--- config.mk ---
export PLATFORM = ihp-sg13g2
export DESIGN_NAME = uart_tx_arb
export DESIGN_NICKNAME = d
export VERILOG_FILES = /design/src/rtl/uart_pkg.sv /design/src/rtl/uart_tx_arb_rr_arbiter.sv /design/src/rtl/uart_tx_arb.sv
export SDC_FILE = /design/constraint.sdc
export NUM_CORES = 1
export LEC_CHECK = 0
export BUFFER_PORTS_ARGS = -buffer_cell sg13g2_buf_2
export CAP_MARGIN = 0
export CORE_UTILIZATION = 30
export DETAILED_ROUTE_END_ITERATION = 7
export GPL_ROUTABILITY_DRIVEN = 1
export GPL_TIMING_DRIVEN = 1
export PLACE_DENSITY = 0.56
export SYNTH_ARGS = -nofsm -noshare
export SYNTH_HDL_FRONTEND = slang
export SYNTH_SLANG_ARGS = --single-unit
--- constraint.sdc ---
create_clock -name CLK -period 3.8 [get_ports CLK]
set_clock_uncertainty 0.2 [all_clocks]
set_input_delay 0.19 -clock CLK [delete_from_list [all_inputs] [get_ports CLK]]
set_output_delay 0.19 -clock CLK [all_outputs]
set_load 0.005 [all_outputs]
--- src/rtl/uart_pkg.sv ---
// Shared types and constants for the UART transmit arbiter.
// UART_TX_ARB_HDR_EN adds the HDR state (one header byte per packet).
package uart_pkg;

`ifdef UART_TX_ARB_HDR_EN
  typedef enum logic [1:0] {
    IDLE,
    ARB,
    HDR,
    PASS
  } state_t;
`else
  typedef enum logic [1:0] {
    IDLE,
    ARB,
    PASS
  } state_t;
`endif

  localparam logic [7:0] HDR_BASE = 8'hA0;
  localparam int BPS = 115200;
  localparam int CLK_FREQ = 50000000;

endpackage

--- src/rtl/uart_tx_arb_rr_arbiter.sv ---
// Round-robin pick: first request after the last granted index.
// Purely combinational; grant is one-hot or zero.
module rr_arbiter #(
  parameter int N_REQ = 4,
  localparam int IW = $clog2(N_REQ)
) (
  input  logic [N_REQ-1:0] req,
  input  logic [IW-1:0]    last,
  output logic [N_REQ-1:0] grant,
  output logic [IW-1:0]    idx
);

  // Scan from last+1 wrapping around; the first hit wins.
  always_comb begin
    int j;
    grant = '0;
    idx = '0;
    j = 0;
    for (int i = 1; i <= N_REQ; i++) begin
      j = int'(last) + i;
      if (j >= N_REQ) j = j - N_REQ;
      if (req[j] && grant == '0) begin
        grant[j] = 1'b1;
        idx = j[IW-1:0];
      end
    end
  end

endmodule

--- src/rtl/uart_tx_arb.sv ---
// Packet-granular round-robin arbiter feeding the UART send FIFO.
// Define UART_TX_ARB_HDR_EN to prefix each packet with 8'hA0|id.
module uart_tx_arb
  import uart_pkg::*;
#(
  parameter int N_REQ = 4,
  parameter int ADDR_WIDTH = 8,
  parameter int HEADROOM = 3,
  parameter int TIMEOUT = 1023
) (
  input  logic                  CLK,
  input  logic                  RST,
  input  logic [N_REQ-1:0]      REQ_VALID,
  input  logic [N_REQ-1:0]      REQ_LAST,
  output logic [N_REQ-1:0]      REQ_READY,
  input  logic [N_REQ*8-1:0]    REQ_DATA,
  output logic                  WRREQ,
  output logic [7:0]            DIN,
  input  logic [ADDR_WIDTH-1:0] USEDW_SEND,
  output logic [N_REQ-1:0]      GRANT,
  output logic                  BUSY,
  output logic                  TMO
);

  localparam int IW = $clog2(N_REQ);
  localparam int WW = $clog2(TIMEOUT + 1);
  localparam logic [ADDR_WIDTH:0] LIMIT =
    (ADDR_WIDTH+1)'((1 << ADDR_WIDTH) - HEADROOM);
  localparam logic [WW-1:0] WD_MAX = WW'(TIMEOUT - 1);
  localparam logic [IW-1:0] LAST_RST = IW'(N_REQ - 1);

  state_t state, state_n;
  logic [IW-1:0] last;
  logic [WW-1:0] wd;
  logic [N_REQ-1:0] arb_grant;
  logic [IW-1:0] arb_idx;
  logic [N_REQ-1:0] ready;
  logic space, xfer, hdr_wr, wd_inc, tmo_hit;

  rr_arbiter #(.N_REQ(N_REQ)) u_arb (
    .req   (REQ_VALID),
    .last  (last),
    .grant (arb_grant),
    .idx   (arb_idx)
  );

  assign space = {1'b0, USEDW_SEND} < LIMIT;
  assign REQ_READY = ready;
  assign BUSY = (state != IDLE);

  // State register.
  always_ff @(posedge CLK or posedge RST) begin
    if (RST) state <= IDLE;
    else state <= state_n;
  end

  // Next state, handshake and strobe decode.
  always_comb begin
    state_n = state;
    ready = '0;
    xfer = 1'b0;
    hdr_wr = 1'b0;
    wd_inc = 1'b0;
    tmo_hit = 1'b0;
    unique case (state)
      IDLE: if (|REQ_VALID) state_n = ARB;
      ARB: begin
        if (|arb_grant) begin
`ifdef UART_TX_ARB_HDR_EN
          state_n = HDR;
`else
          state_n = PASS;
`endif
        end else begin
          state_n = IDLE;
        end
      end
`ifdef UART_TX_ARB_HDR_EN
      HDR: begin
        if (space) begin
          hdr_wr = 1'b1;
          state_n = PASS;
        end
      end
`endif
      PASS: begin
        ready[last] = space;
        if (space && REQ_VALID[last]) begin
          xfer = 1'b1;
          if (REQ_LAST[last]) state_n = IDLE;
        end else if (space) begin
          if (wd == WD_MAX) begin
            tmo_hit = 1'b1;
            state_n = IDLE;
          end else begin
            wd_inc = 1'b1;
          end
        end
      end
      default: state_n = IDLE;
    endcase
  end

  // Grant, pointer, watchdog and registered FIFO write.
  always_ff @(posedge CLK or posedge RST) begin
    if (RST) begin
      GRANT <= '0;
      last <= LAST_RST;
      wd <= '0;
      WRREQ <= 1'b0;
      DIN <= 8'h00;
      TMO <= 1'b0;
    end else begin
      WRREQ <= xfer | hdr_wr;
      TMO <= tmo_hit;
      if (xfer) DIN <= REQ_DATA[8*int'(last) +: 8];
      else if (hdr_wr) DIN <= HDR_BASE | 8'(last);
      if (state == ARB && |arb_grant) begin
        GRANT <= arb_grant;
        last <= arb_idx;
      end else if (state_n == IDLE) begin
        GRANT <= '0;
      end
      if (state != PASS || xfer || tmo_hit) wd <= '0;
      else if (wd_inc) wd <= wd + 1'b1;
    end
  end

endmodule

==> flow_metrics.env, run 1 <==
export IMPL_peakVddDrop_mv=3.88
export IMPL_wl_metal2_mm=4.35
export IMPL_tap_cell_count=0
export IMPL_holdPathEnd="state[1]"
export IMPL_rsz0062_at_grt="false"
export IMPL_cp_max_fo=6
export IMPL_clock_fmax_mhz=597
export IMPL_cts_buffers=5
export IMPL_place_area_um2=3890
export IMPL_crit_type="reg2reg"
export IMPL_worstSkewPairLatency_ns=0.20
export IMPL_htreeDepth=2
export IMPL_required_ns=3.68
export IMPL_cts_path_max_buffers=2
export IMPL_hp_class="in2reg"
export IMPL_synthSimpleGateAreaFrac=0.247
export IMPL_worstSetupStartpointType="register"
export IMPL_synth_top_area_cell="dfrbpq_1"
export IMPL_fin_hold_ws_ns=0.0663
export IMPL_nets=319
export IMPL_synth_compound_area_frac=0.0665
export IMPL_ys_seq_area_frac=0.419
export IMPL_die_height_um=139
export IMPL_slew_viol_final=0
export IMPL_synth_nets=239
export IMPL_globalplace_congestion=0.499
export IMPL_cpLargestDelayFamily="simple AND/OR/NAND/NOR gates"
export IMPL_cp_slowest_cell="nand4_1"
export IMPL_rr_worst_depth=6
export IMPL_core_area_um2=10600
export IMPL_yosysWarnings=1
export IMPL_r2r_setup_slack_ns=2.12
export IMPL_die_x_um=139
export IMPL_finalCriticalPeriod_ns=1.68
export IMPL_setup_tns_ns=0
export IMPL_p_leak_nw=431
export IMPL_ys_ff_latch=28
export IMPL_cts_sink_count=28
export IMPL_r2r_end="wd[3]"
export IMPL_antenna_found_initial=0
export IMPL_yosys_top_cells_area="dfrbpq_1 42%, mux4_1 12%, mux2_1 5.0%, nor2_1 4.9%, xnor2_1 4.0%"
export IMPL_p_int_mw=0.831
export IMPL_clkTransAtPathRegs_ns=0.05
export IMPL_dieArea_um2=19400
export IMPL_avgViaCountPerCell=5.74
export IMPL_synth_cell_types=30
export IMPL_fill_cells=695
export IMPL_synth_xor_area_frac=0.0399
export IMPL_antennaDiodeCount=0
export IMPL_synth_comb_area_leader="simple AND/OR/NAND/NOR gates"
export IMPL_comb_power_share=0.415
export IMPL_grt_first_pass_wirelength_mm=11.3
export IMPL_crit_top_cell="nor2_1"
export IMPL_ant_nets=0
export IMPL_numPortBuffers=68
export IMPL_p_sw_mw=0.302
export IMPL_io_pins=69
export IMPL_avgSynthCellArea_um2=17.3
export IMPL_finalSetupViolations=0
export IMPL_placed_cells=262
export IMPL_drv_fanout=0
export IMPL_first_pass_iters=4
export IMPL_drv_cap=0
export IMPL_postCtsSetupBuffers=0
export IMPL_multi_input_area_um2=1720
export IMPL_rows=27
export IMPL_fin_crit_sh=0.441
export IMPL_grt_max_degree=9
export IMPL_slowest_delay_ns=0.28
export IMPL_p_sw_frac=0.267
export IMPL_hold_violations=0
export IMPL_min_from="REQ_VALID[2]"
export IMPL_overflow=0
export IMPL_synth_most_common_cell="dfrbpq_1"
export IMPL_postCtsHoldBufs=0
export IMPL_synth_area_mux_share=0.172
export IMPL_drive_gt1_frac=0.296
export IMPL_end_kind="register"
export IMPL_drcViolationCount=0
export IMPL_drt_iter0_drc=68
export IMPL_p_seq_frac=0.487
export IMPL_synth_top_area_frac=0.419
export IMPL_synth_area_um2=3270
export IMPL_tightest_slew_ns=0.404
export IMPL_cts_resized_gates=0
export IMPL_synthFlopType="dfrbpq_1"
export IMPL_pwr_share_clk=0.098
export IMPL_run_status="completed"
export IMPL_synthTopCellsByCount="28 x dfrbpq_1, 22 x nor2_1, 13 x nand2_1"
export IMPL_slew_headroom=0.839
export IMPL_crit_buf_inv=1
export IMPL_r2r_start="wd[2]"
export IMPL_syn2layout_area_growth_pct=21.0
export IMPL_cts_root_buffer="buf_4"
export IMPL_grt_total_usage=0.0518
export IMPL_regArea_um2=1370
export IMPL_arrival_ns=1.56
export IMPL_hpwl_mm=5.93
export IMPL_finalPower_mw=1.13
export IMPL_wl_per_cell_um=26.7
export IMPL_synth_cells=189
export IMPL_stdcell_area_um2=3960
export IMPL_initial_core_util=0.308
export IMPL_wl_metal4_um=101
export IMPL_vias=1532
export IMPL_cts_tree="built"
export IMPL_grt_pass1_vias=1676
export IMPL_power_density_nw_per_um2=286
export IMPL_wirelength_mm=7.13
export IMPL_cp_cell_sequence="nand4_1, nor4_2, nor2_1, o21ai_1, buf_1, nor2_1"
export IMPL_wl_metal3_mm=2.67
export IMPL_finalNonFillerCells=267
export IMPL_hold_path_depth=3
## worst max-delay path by stage
stage                        startpoint     end  slack [ns]  cells after the start
after floorplan           USEDW_SEND[5]  DIN[0]        2.50                      6
after global placement    USEDW_SEND[5]  DIN[2]        2.14                      7
after detailed placement  USEDW_SEND[5]  DIN[1]        2.10                      7
after CTS                         wd[2]   wd[3]        2.12                      6
after global routing              wd[2]   wd[3]        1.93                      6
final                             wd[2]   wd[3]        2.12                      6
## per-stage QoR
| step | setup WS [ns] | util |
|---|---|---|
| after floorplan | 2.50 | - |
| after global placement | 2.14 | 0.366 |
| after detailed placement | 2.10 | 0.366 |
| after CTS | 2.12 | 0.372 |
| after global routing | 1.93 | 0.372 |
| final | 2.12 | 0.372 |
## worst min-delay path, delay by kind of cell
family                 cells  cell delay (ns)
AO/OA/AOI/OAI              1             0.08
buffers and inverters      1             0.07
AND/OR/NAND/NOR            1             0.07
## power groups by stage
stage	combinational [mW]	sequential, mW	clock, mW
floorplan	0.348	0.551	0
global placement	0.475	0.560	0
detailed placement	0.480	0.558	0
CTS	0.480	0.553	0.116
global route	0.522	0.561	0.126
finish	0.471	0.552	0.111
## layer usage
layer   track usage  part of all wire  up-vias
Metal1            -                 -      853
Metal2        0.143              0.61      660
Metal3       0.0734              0.37       19
Metal4            0             0.014        0
Metal5            0                 0        -
## sequential cells by signal, indices dropped and copies added, names as in the netlist
name,count
DIN,8
TMO,1
GRANT,4
wd,10
WRREQ,1
state,2
last,2
## cells by family after synthesis
| kind of cell | Yosys count |
|---|---|
| AOI/OAI and AO/OA | 22 |
| muxes | 20 |
| DFF | 28 |
| xor gates and xnor gates | 9 |
| buffers and inverters | 22 |
| and+or+nand+nor | 88 |
## area by class of cell
cell class	count	share of cell area
inverter	11	0.0151
clock buffer	5	0.0183
timing repair buffer	84	0.185
sequential	28	0.346
multi-input combinational	139	0.435
## cell usage in the layout, fill, tap and decap left out
cell,instances
nor3_1,10
inv_1,11
and4_1,1
nand2b_1,7
nor4_1,7
nand3_1,3
a221oi_1,2
a21o_1,1
o21ai_1,6
buf_1,16
or2_1,4
mux2_2,1
nor2_1,22
nor3_2,2
nor2b_1,11
buf_4,5
xnor2_1,9
buf_2,68
nand4_1,2
and3_1,1
nand3b_1,2
a22oi_1,2
nand2_1,13
dfrbpq_1,28
mux4_1,10
mux2_1,9
nor4_2,2
nor2_2,1
a21oi_1,11
No activity file was read; power rests on OpenSTA's default activity.
==> inputs of run 2 (changes only) <==
Settings changed: ABC_AREA set to 1.
Clock period 3.8 ns to 1.6 ns, I/O delays scaled along.
==> run 2 against run 1 <==
  * The flow now finishes with violations (negative setup slack)
  * Fmax is 13% lower
  * Sequential cell count stayed put
  * Utilization is 12 points higher
  * Combinational power grew to 4.3 times the previous value
  * Routed wire length is 34% higher
  * Register-to-register slack worse by 2.4 ns
  * Final cell count is 66% higher
  * Hold slack worse by 0.062 ns
  * Die area is 0.13% lower
  * Sequential power is 140% higher
  * Synthesized cell count is 32% higher
  * Critical endpoint is now last[0]
==> flow_metrics.env, run 2 <==
export IMPL_die_x_um=139
export IMPL_place_area_um2=4290
export IMPL_comb_power_share=0.559
export IMPL_worstSkewPairLatency_ns=0.20
export IMPL_p_leak_nw=362
export IMPL_initial_core_util=0.309
export IMPL_required_ns=1.48
export IMPL_cp_cell_sequence="buf_8, xnor2_1, nand2_1, nand2_2, nand2_2, buf_1, buf_1, buf_1, buf_1, buf_1, buf_1, buf_1, buf_1, buf_1, buf_1, buf_1, nand4_1, a21oi_1"
export IMPL_yosys_top_cells_area="dfrbpq_1 42%, nand2_1 12%, nor2_1 8.4%, a22oi_1 6.3%, nand2_2 4.3%"
export IMPL_peakVddDrop_mv=7.58
export IMPL_clkTransAtPathRegs_ns=0.05
export IMPL_r2r_setup_slack_ns=-0.32
export IMPL_worstSetupStartpointType="register"
export IMPL_numPortBuffers=68
export IMPL_crit_end="last[0]"
export IMPL_synth_most_common_cell="nand2_1"
export IMPL_wirelength_mm=9.57
export IMPL_globalplace_congestion=0.551
export IMPL_hpwl_mm=6.70
export IMPL_overflow=0
export IMPL_final_cell_mix="92 x buf_1, 70 x buf_2, 48 x nand2_1"
export IMPL_p_sw_mw=1.29
export IMPL_power_density_nw_per_um2=696
export IMPL_clock_fmax_mhz=520
export IMPL_cts_path_max_buffers=2
export IMPL_rows=27
export IMPL_cp_slowest_cell="dfrbpq_2"
export IMPL_crit_buf_inv=12
export IMPL_layout_setup_ws_ns=-0.324
export IMPL_synth_top_area_cell="dfrbpq_1"
export IMPL_drv_fanout=0
export IMPL_drt_iter0_drc=183
export IMPL_arrival_ns=1.80
export IMPL_grt_pass1_vias=2333
export IMPL_grt_max_degree=9
export IMPL_cts_tree="built"
export IMPL_synth_nets=299
export IMPL_mostFrequentLayoutCell="buf_1"
export IMPL_synthTopCellsByCount="55 x nand2_1, 38 x nor2_1, 28 x dfrbpq_1"
export IMPL_slew_headroom=0.904
export IMPL_fin_hold_ws_ns=0.00431
export IMPL_end_kind="register"
export IMPL_synth_cells=249
export IMPL_rsz0062_at_grt="true"
export IMPL_largest_register="wd"
export IMPL_p_sw_frac=0.358
export IMPL_drcViolationCount=0
export IMPL_tap_cell_count=0
export IMPL_finalSetupViolations=8
export IMPL_hp_class="in2reg"
export IMPL_crit_type="reg2reg"
export IMPL_ant_nets=0
export IMPL_stdcell_area_um2=5180
export IMPL_wl_metal4_um=559
export IMPL_hold_violations=0
export IMPL_grt_first_pass_wirelength_mm=14.5
export IMPL_fill_cells=675
export IMPL_drv_cap=0
export IMPL_pre_cts_ws_ns=-0.228
export IMPL_rr_worst_depth=18
export IMPL_avgSynthCellArea_um2=13.1
export IMPL_cts_root_buffer="buf_4"
export IMPL_wl_metal2_mm=5.27
export IMPL_io_pins=69
export IMPL_synth_cell_types=25
export IMPL_first_pass_iters=4
export IMPL_crit_cells=18
export IMPL_placed_cells=376
export IMPL_die_height_um=139
export IMPL_drive_gt1_frac=0.273
export IMPL_antenna_found_initial=0
export IMPL_antennaDiodeCount=0
export IMPL_slew_viol_final=0
export IMPL_synth_area_um2=3270
export IMPL_r2r_start="last[0]"
export IMPL_dieArea_um2=19400
export IMPL_ys_ff_latch=28
export IMPL_tightest_slew_ns=0.242
export IMPL_crit_top_cell="buf_1"
export IMPL_pwr_share_clk=0.079
export IMPL_vias=2317
export IMPL_reg_top3="wd x10, DIN x8, GRANT x4"
export IMPL_wl_per_cell_um=21.6
export IMPL_cp_max_fo=6
export IMPL_core_area_um2=10600
export IMPL_nets=493
export IMPL_finalCriticalPeriod_ns=1.92
export IMPL_synthFlopType="dfrbpq_1"
export IMPL_r2r_end="last[0]"
export IMPL_critPathLaunch="last[0]"
export IMPL_cts_sink_count=28
export IMPL_wl_metal3_mm=3.72
export IMPL_p_seq_frac=0.363
export IMPL_syn2layout_area_growth_pct=58.5
export IMPL_fin_crit_sh=1.20
export IMPL_slowest_delay_ns=0.24
export IMPL_p_int_mw=2.31
export IMPL_cts_buffers=5
export IMPL_grt_total_usage=0.0662
export IMPL_cpLargestDelayFamily="buffers and inverters"
export IMPL_htreeDepth=2
export IMPL_largest_reg_flops=10
export IMPL_ys_seq_area_frac=0.420
export IMPL_yosysWarnings=1
export IMPL_violations="negative setup slack"
export IMPL_run_status="complete, but fails checks"
export IMPL_finalPower_mw=3.60
export IMPL_finalNonFillerCells=444
export IMPL_avgViaCountPerCell=5.22
export IMPL_synth_top_area_frac=0.420
[run 2: logic make-up (layout without fill, tap and decap cells)]
| group | after synthesis | in the layout | share of synthesized area |
|---|---|---|---|
| xor gates and xnor gates | 1 | 1 | 0.00444 |
| buffers and inverters | 32 | 227 | 0.0761 |
| and+or+nand+nor | 149 | 149 | 0.378 |
| AOI/OAI and AO/OA | 39 | 39 | 0.121 |
| DFF | 28 | 28 | 0.420 |
[run 2: how the worst min path moves through the flow]
stage                       from  depth (start not counted)  slack, ns       end
global route        REQ_DATA[29]                          4       0.01    DIN[5]
floorplan                    TMO                          0       0.04       TMO
finish               REQ_DATA[0]                          4      0.004    DIN[0]
detailed placement         wd[9]                          1       0.08     wd[9]
global placement        GRANT[2]                          2       0.08  GRANT[2]
CTS                 REQ_DATA[29]                          4     0.0004    DIN[5]
[run 2: area by class of cell]
type	count	area, um^2	area share
repair buffers	192	1840	0.355
multi-input cells	189	1710	0.330
flip-flops and latches	28	1380	0.266
inverters	27	160	0.0308
clock buffers	8	94.3	0.0182
[run 2: power by group through the flow]
stage,combinational [mW],clock (mW),sequential (mW)
floorplan,0.976,0,1.30
global placement,1.60,0,1.31
detailed placement,1.61,0,1.32
CTS,1.85,0.297,1.31
global route,2.23,0.326,1.32
finish,2.01,0.284,1.31
[run 2: tightest hold or removal path, delay by kind of cell]
family,cells,cell delay [ns]
AO/OA/AOI/OAI,2,0.13
AND/OR/NAND/NOR,1,0.08
buffers and inverters,1,0.05
[run 2: stage by stage]
| step | TNS, ns | utilization |
|---|---|---|
| finish | -2.21 | 0.489 |
| global route | -4.16 | 0.489 |
| CTS | -1.42 | 0.479 |
| detailed placement | -1.54 | 0.406 |
| global placement | -1.34 | 0.406 |
| floorplan | -0.00654 | - |
[run 2: routing by layer]
metal   global-route usage  share of wire  vias up
Metal5                   0         0.0029        -
Metal4             0.00673          0.058        3
Metal3              0.0950           0.39       78
Metal2               0.174           0.55     1006
Metal1                   -              -     1230
[run 2: timing repair]
item | 4_1_cts | 5_1_grt
setup buffers | 26 | 5
hold endpoints to repair | 8 | 0
resized for setup | 4 | 18
pin swaps | 1 | 10
setup endpoints to repair | 8 | 22
hold buffers | 29 | 0
==> inputs of run 3 (changes only) <==
Settings changed: CORE_ASPECT_RATIO set to 1.4.
Clock period 1.6 ns to 2.4 ns, I/O delays scaled along.
==> run 3 against run 2 <==
  * The flow now finishes without violations
  * Design area fell by 23%
  * Final cell count fell by 26%
  * Fmax fell by 2.0%
  * Critical endpoint unchanged
  * Register-to-register slack improved by 0.76 ns
  * Hold slack improved by 0.018 ns
  * Die area rose by 0.54%
  * Sequential power fell by 34%
  * Power fell by 47%
  * Global-route usage fell by 1.5 points
  * Utilization fell by 12 points
==> flow_metrics.env, run 3 (synthesis gave the netlist of run 2 again) <==
export IMPL_run_status="completed"
export IMPL_placed_cells=324
export IMPL_end_kind="register"
export IMPL_utilization=0.374
export IMPL_worstSetupStartpointType="register"
export IMPL_antenna_found_initial=0
export IMPL_clock_fmax_mhz=510
export IMPL_grt_pass1_vias=1798
export IMPL_largest_register="wd"
export IMPL_place_area_um2=3880
export IMPL_drive_gt1_frac=0.288
export IMPL_cts_buffers=5
export IMPL_reg_top3="wd x10, DIN x8, GRANT x4"
export IMPL_fin_hold_ws_ns=0.0226
export IMPL_fin_crit_sh=0.818
export IMPL_tightest_slew_ns=0.266
export IMPL_cts_path_max_buffers=2
export IMPL_die_height_um=158
export IMPL_peakVddDrop_mv=3.98
export IMPL_finalNonFillerCells=330
export IMPL_r2r_setup_slack_ns=0.44
export IMPL_cts_resized_gates=0
export IMPL_p_leak_nw=429
export IMPL_htreeDepth=2
export IMPL_grt_total_usage=0.0513
export IMPL_clkTransAtPathRegs_ns=0.05
export IMPL_vias=1808
export IMPL_hpwl_mm=6.24
export IMPL_worstSkewPairLatency_ns=0.19
export IMPL_finalCriticalPeriod_ns=1.96
export IMPL_largest_reg_flops=10
export IMPL_stdcell_area_um2=3970
export IMPL_wl_metal2_mm=4.57
export IMPL_syn2layout_area_growth_pct=21.5
export IMPL_dr_max_layer_used="Metal4"
export IMPL_finalSetupViolations=0
export IMPL_wl_per_cell_um=22.3
export IMPL_cts_root_buffer="buf_4"
export IMPL_globalplace_congestion=0.561
export IMPL_slew_viol_final=0
export IMPL_postCtsHoldBufs=1
export IMPL_first_pass_iters=4
export IMPL_crit_type="reg2reg"
export IMPL_wl_metal4_um=76
export IMPL_hold_violations=0
export IMPL_wl_metal3_mm=2.73
export IMPL_required_ns=2.28
export IMPL_overflow=0
export IMPL_grt_first_pass_wirelength_mm=11.4
export IMPL_cts_sink_count=28
export IMPL_layout_setup_ws_ns=0.437
export IMPL_wirelength_mm=7.37
export IMPL_dieArea_um2=19500
export IMPL_io_pins=69
export IMPL_cp_max_fo=7
export IMPL_arrival_ns=1.84
export IMPL_tap_cell_count=0
export IMPL_die_x_um=123
export IMPL_mostFrequentLayoutCell="buf_2"
export IMPL_drv_cap=0
export IMPL_avgViaCountPerCell=5.48
export IMPL_grt_max_degree=9
export IMPL_setup_tns_ns=0
export IMPL_slew_headroom=0.894
export IMPL_final_cell_mix="68 x buf_2, 55 x nand2_1, 38 x nor2_1"
export IMPL_core_area_um2=10600
export IMPL_power_density_nw_per_um2=481
export IMPL_pre_cts_ws_ns=0.473
export IMPL_cts_tree="built"
export IMPL_nets=382
export IMPL_finalPower_mw=1.91
export IMPL_postCtsSetupBuffers=0
export IMPL_drt_iter0_drc=91
export IMPL_rsz0062_at_grt="false"
export IMPL_ant_nets=0
export IMPL_rows=32
export IMPL_initial_core_util=0.308
export IMPL_drv_fanout=0
export IMPL_drcViolationCount=0
export IMPL_hp_class="in2reg"
export IMPL_antennaDiodeCount=0
export IMPL_numPortBuffers=68
run 3: worst paths after layout:
check,start,end,cells after the start
setup / recovery,last[0],last[0],16
hold / removal,REQ_DATA[18],DIN[2],4
setup reg to reg,last[0],last[0],16
hold reg to reg,GRANT[2],GRANT[2],2
max in group asynchronous,RST,GRANT[3],5
min in group asynchronous,RST,WRREQ,3
run 3: layer usage:
metal | global-route usage | vias up
Metal5 | 0 | -
Metal4 | 0 | 0
Metal3 | 0.0700 | 22
Metal2 | 0.145 | 787
Metal1 | - | 999
run 3: where the power goes:
part	switching [mW]	total (mW)	internal, mW
Sequential	0.0543	0.866	0.812
Clock	0.0923	0.170	0.0771
Combinational	0.537	0.875	0.338
run 3: area by class of cell:
class                           instances  area [um^2]
Clock buffer                            5         72.6
Fill cell                             721         6660
Inverter                               27          158
Multi-Input combinational cell        189         1650
Sequential cell                        28         1370
Timing Repair Buffer                   81          720
run 3: critical path, cell delays in order (launching register included):
cell and delay [ns]:
dfrbpq_1 0.26, buf_1 0.20, xnor2_1 0.11, nand2_1 0.07, nand2_2 0.08, nand2_2 0.08
nor2_1 0.04, nor2_1 0.08, nand2_2 0.07, nor2_2 0.11, nand2_2 0.07, o21ai_1 0.12
nor2_1 0.08, nand2_2 0.07, nand3_1 0.10, nor2b_1 0.08, a21oi_1 0.04
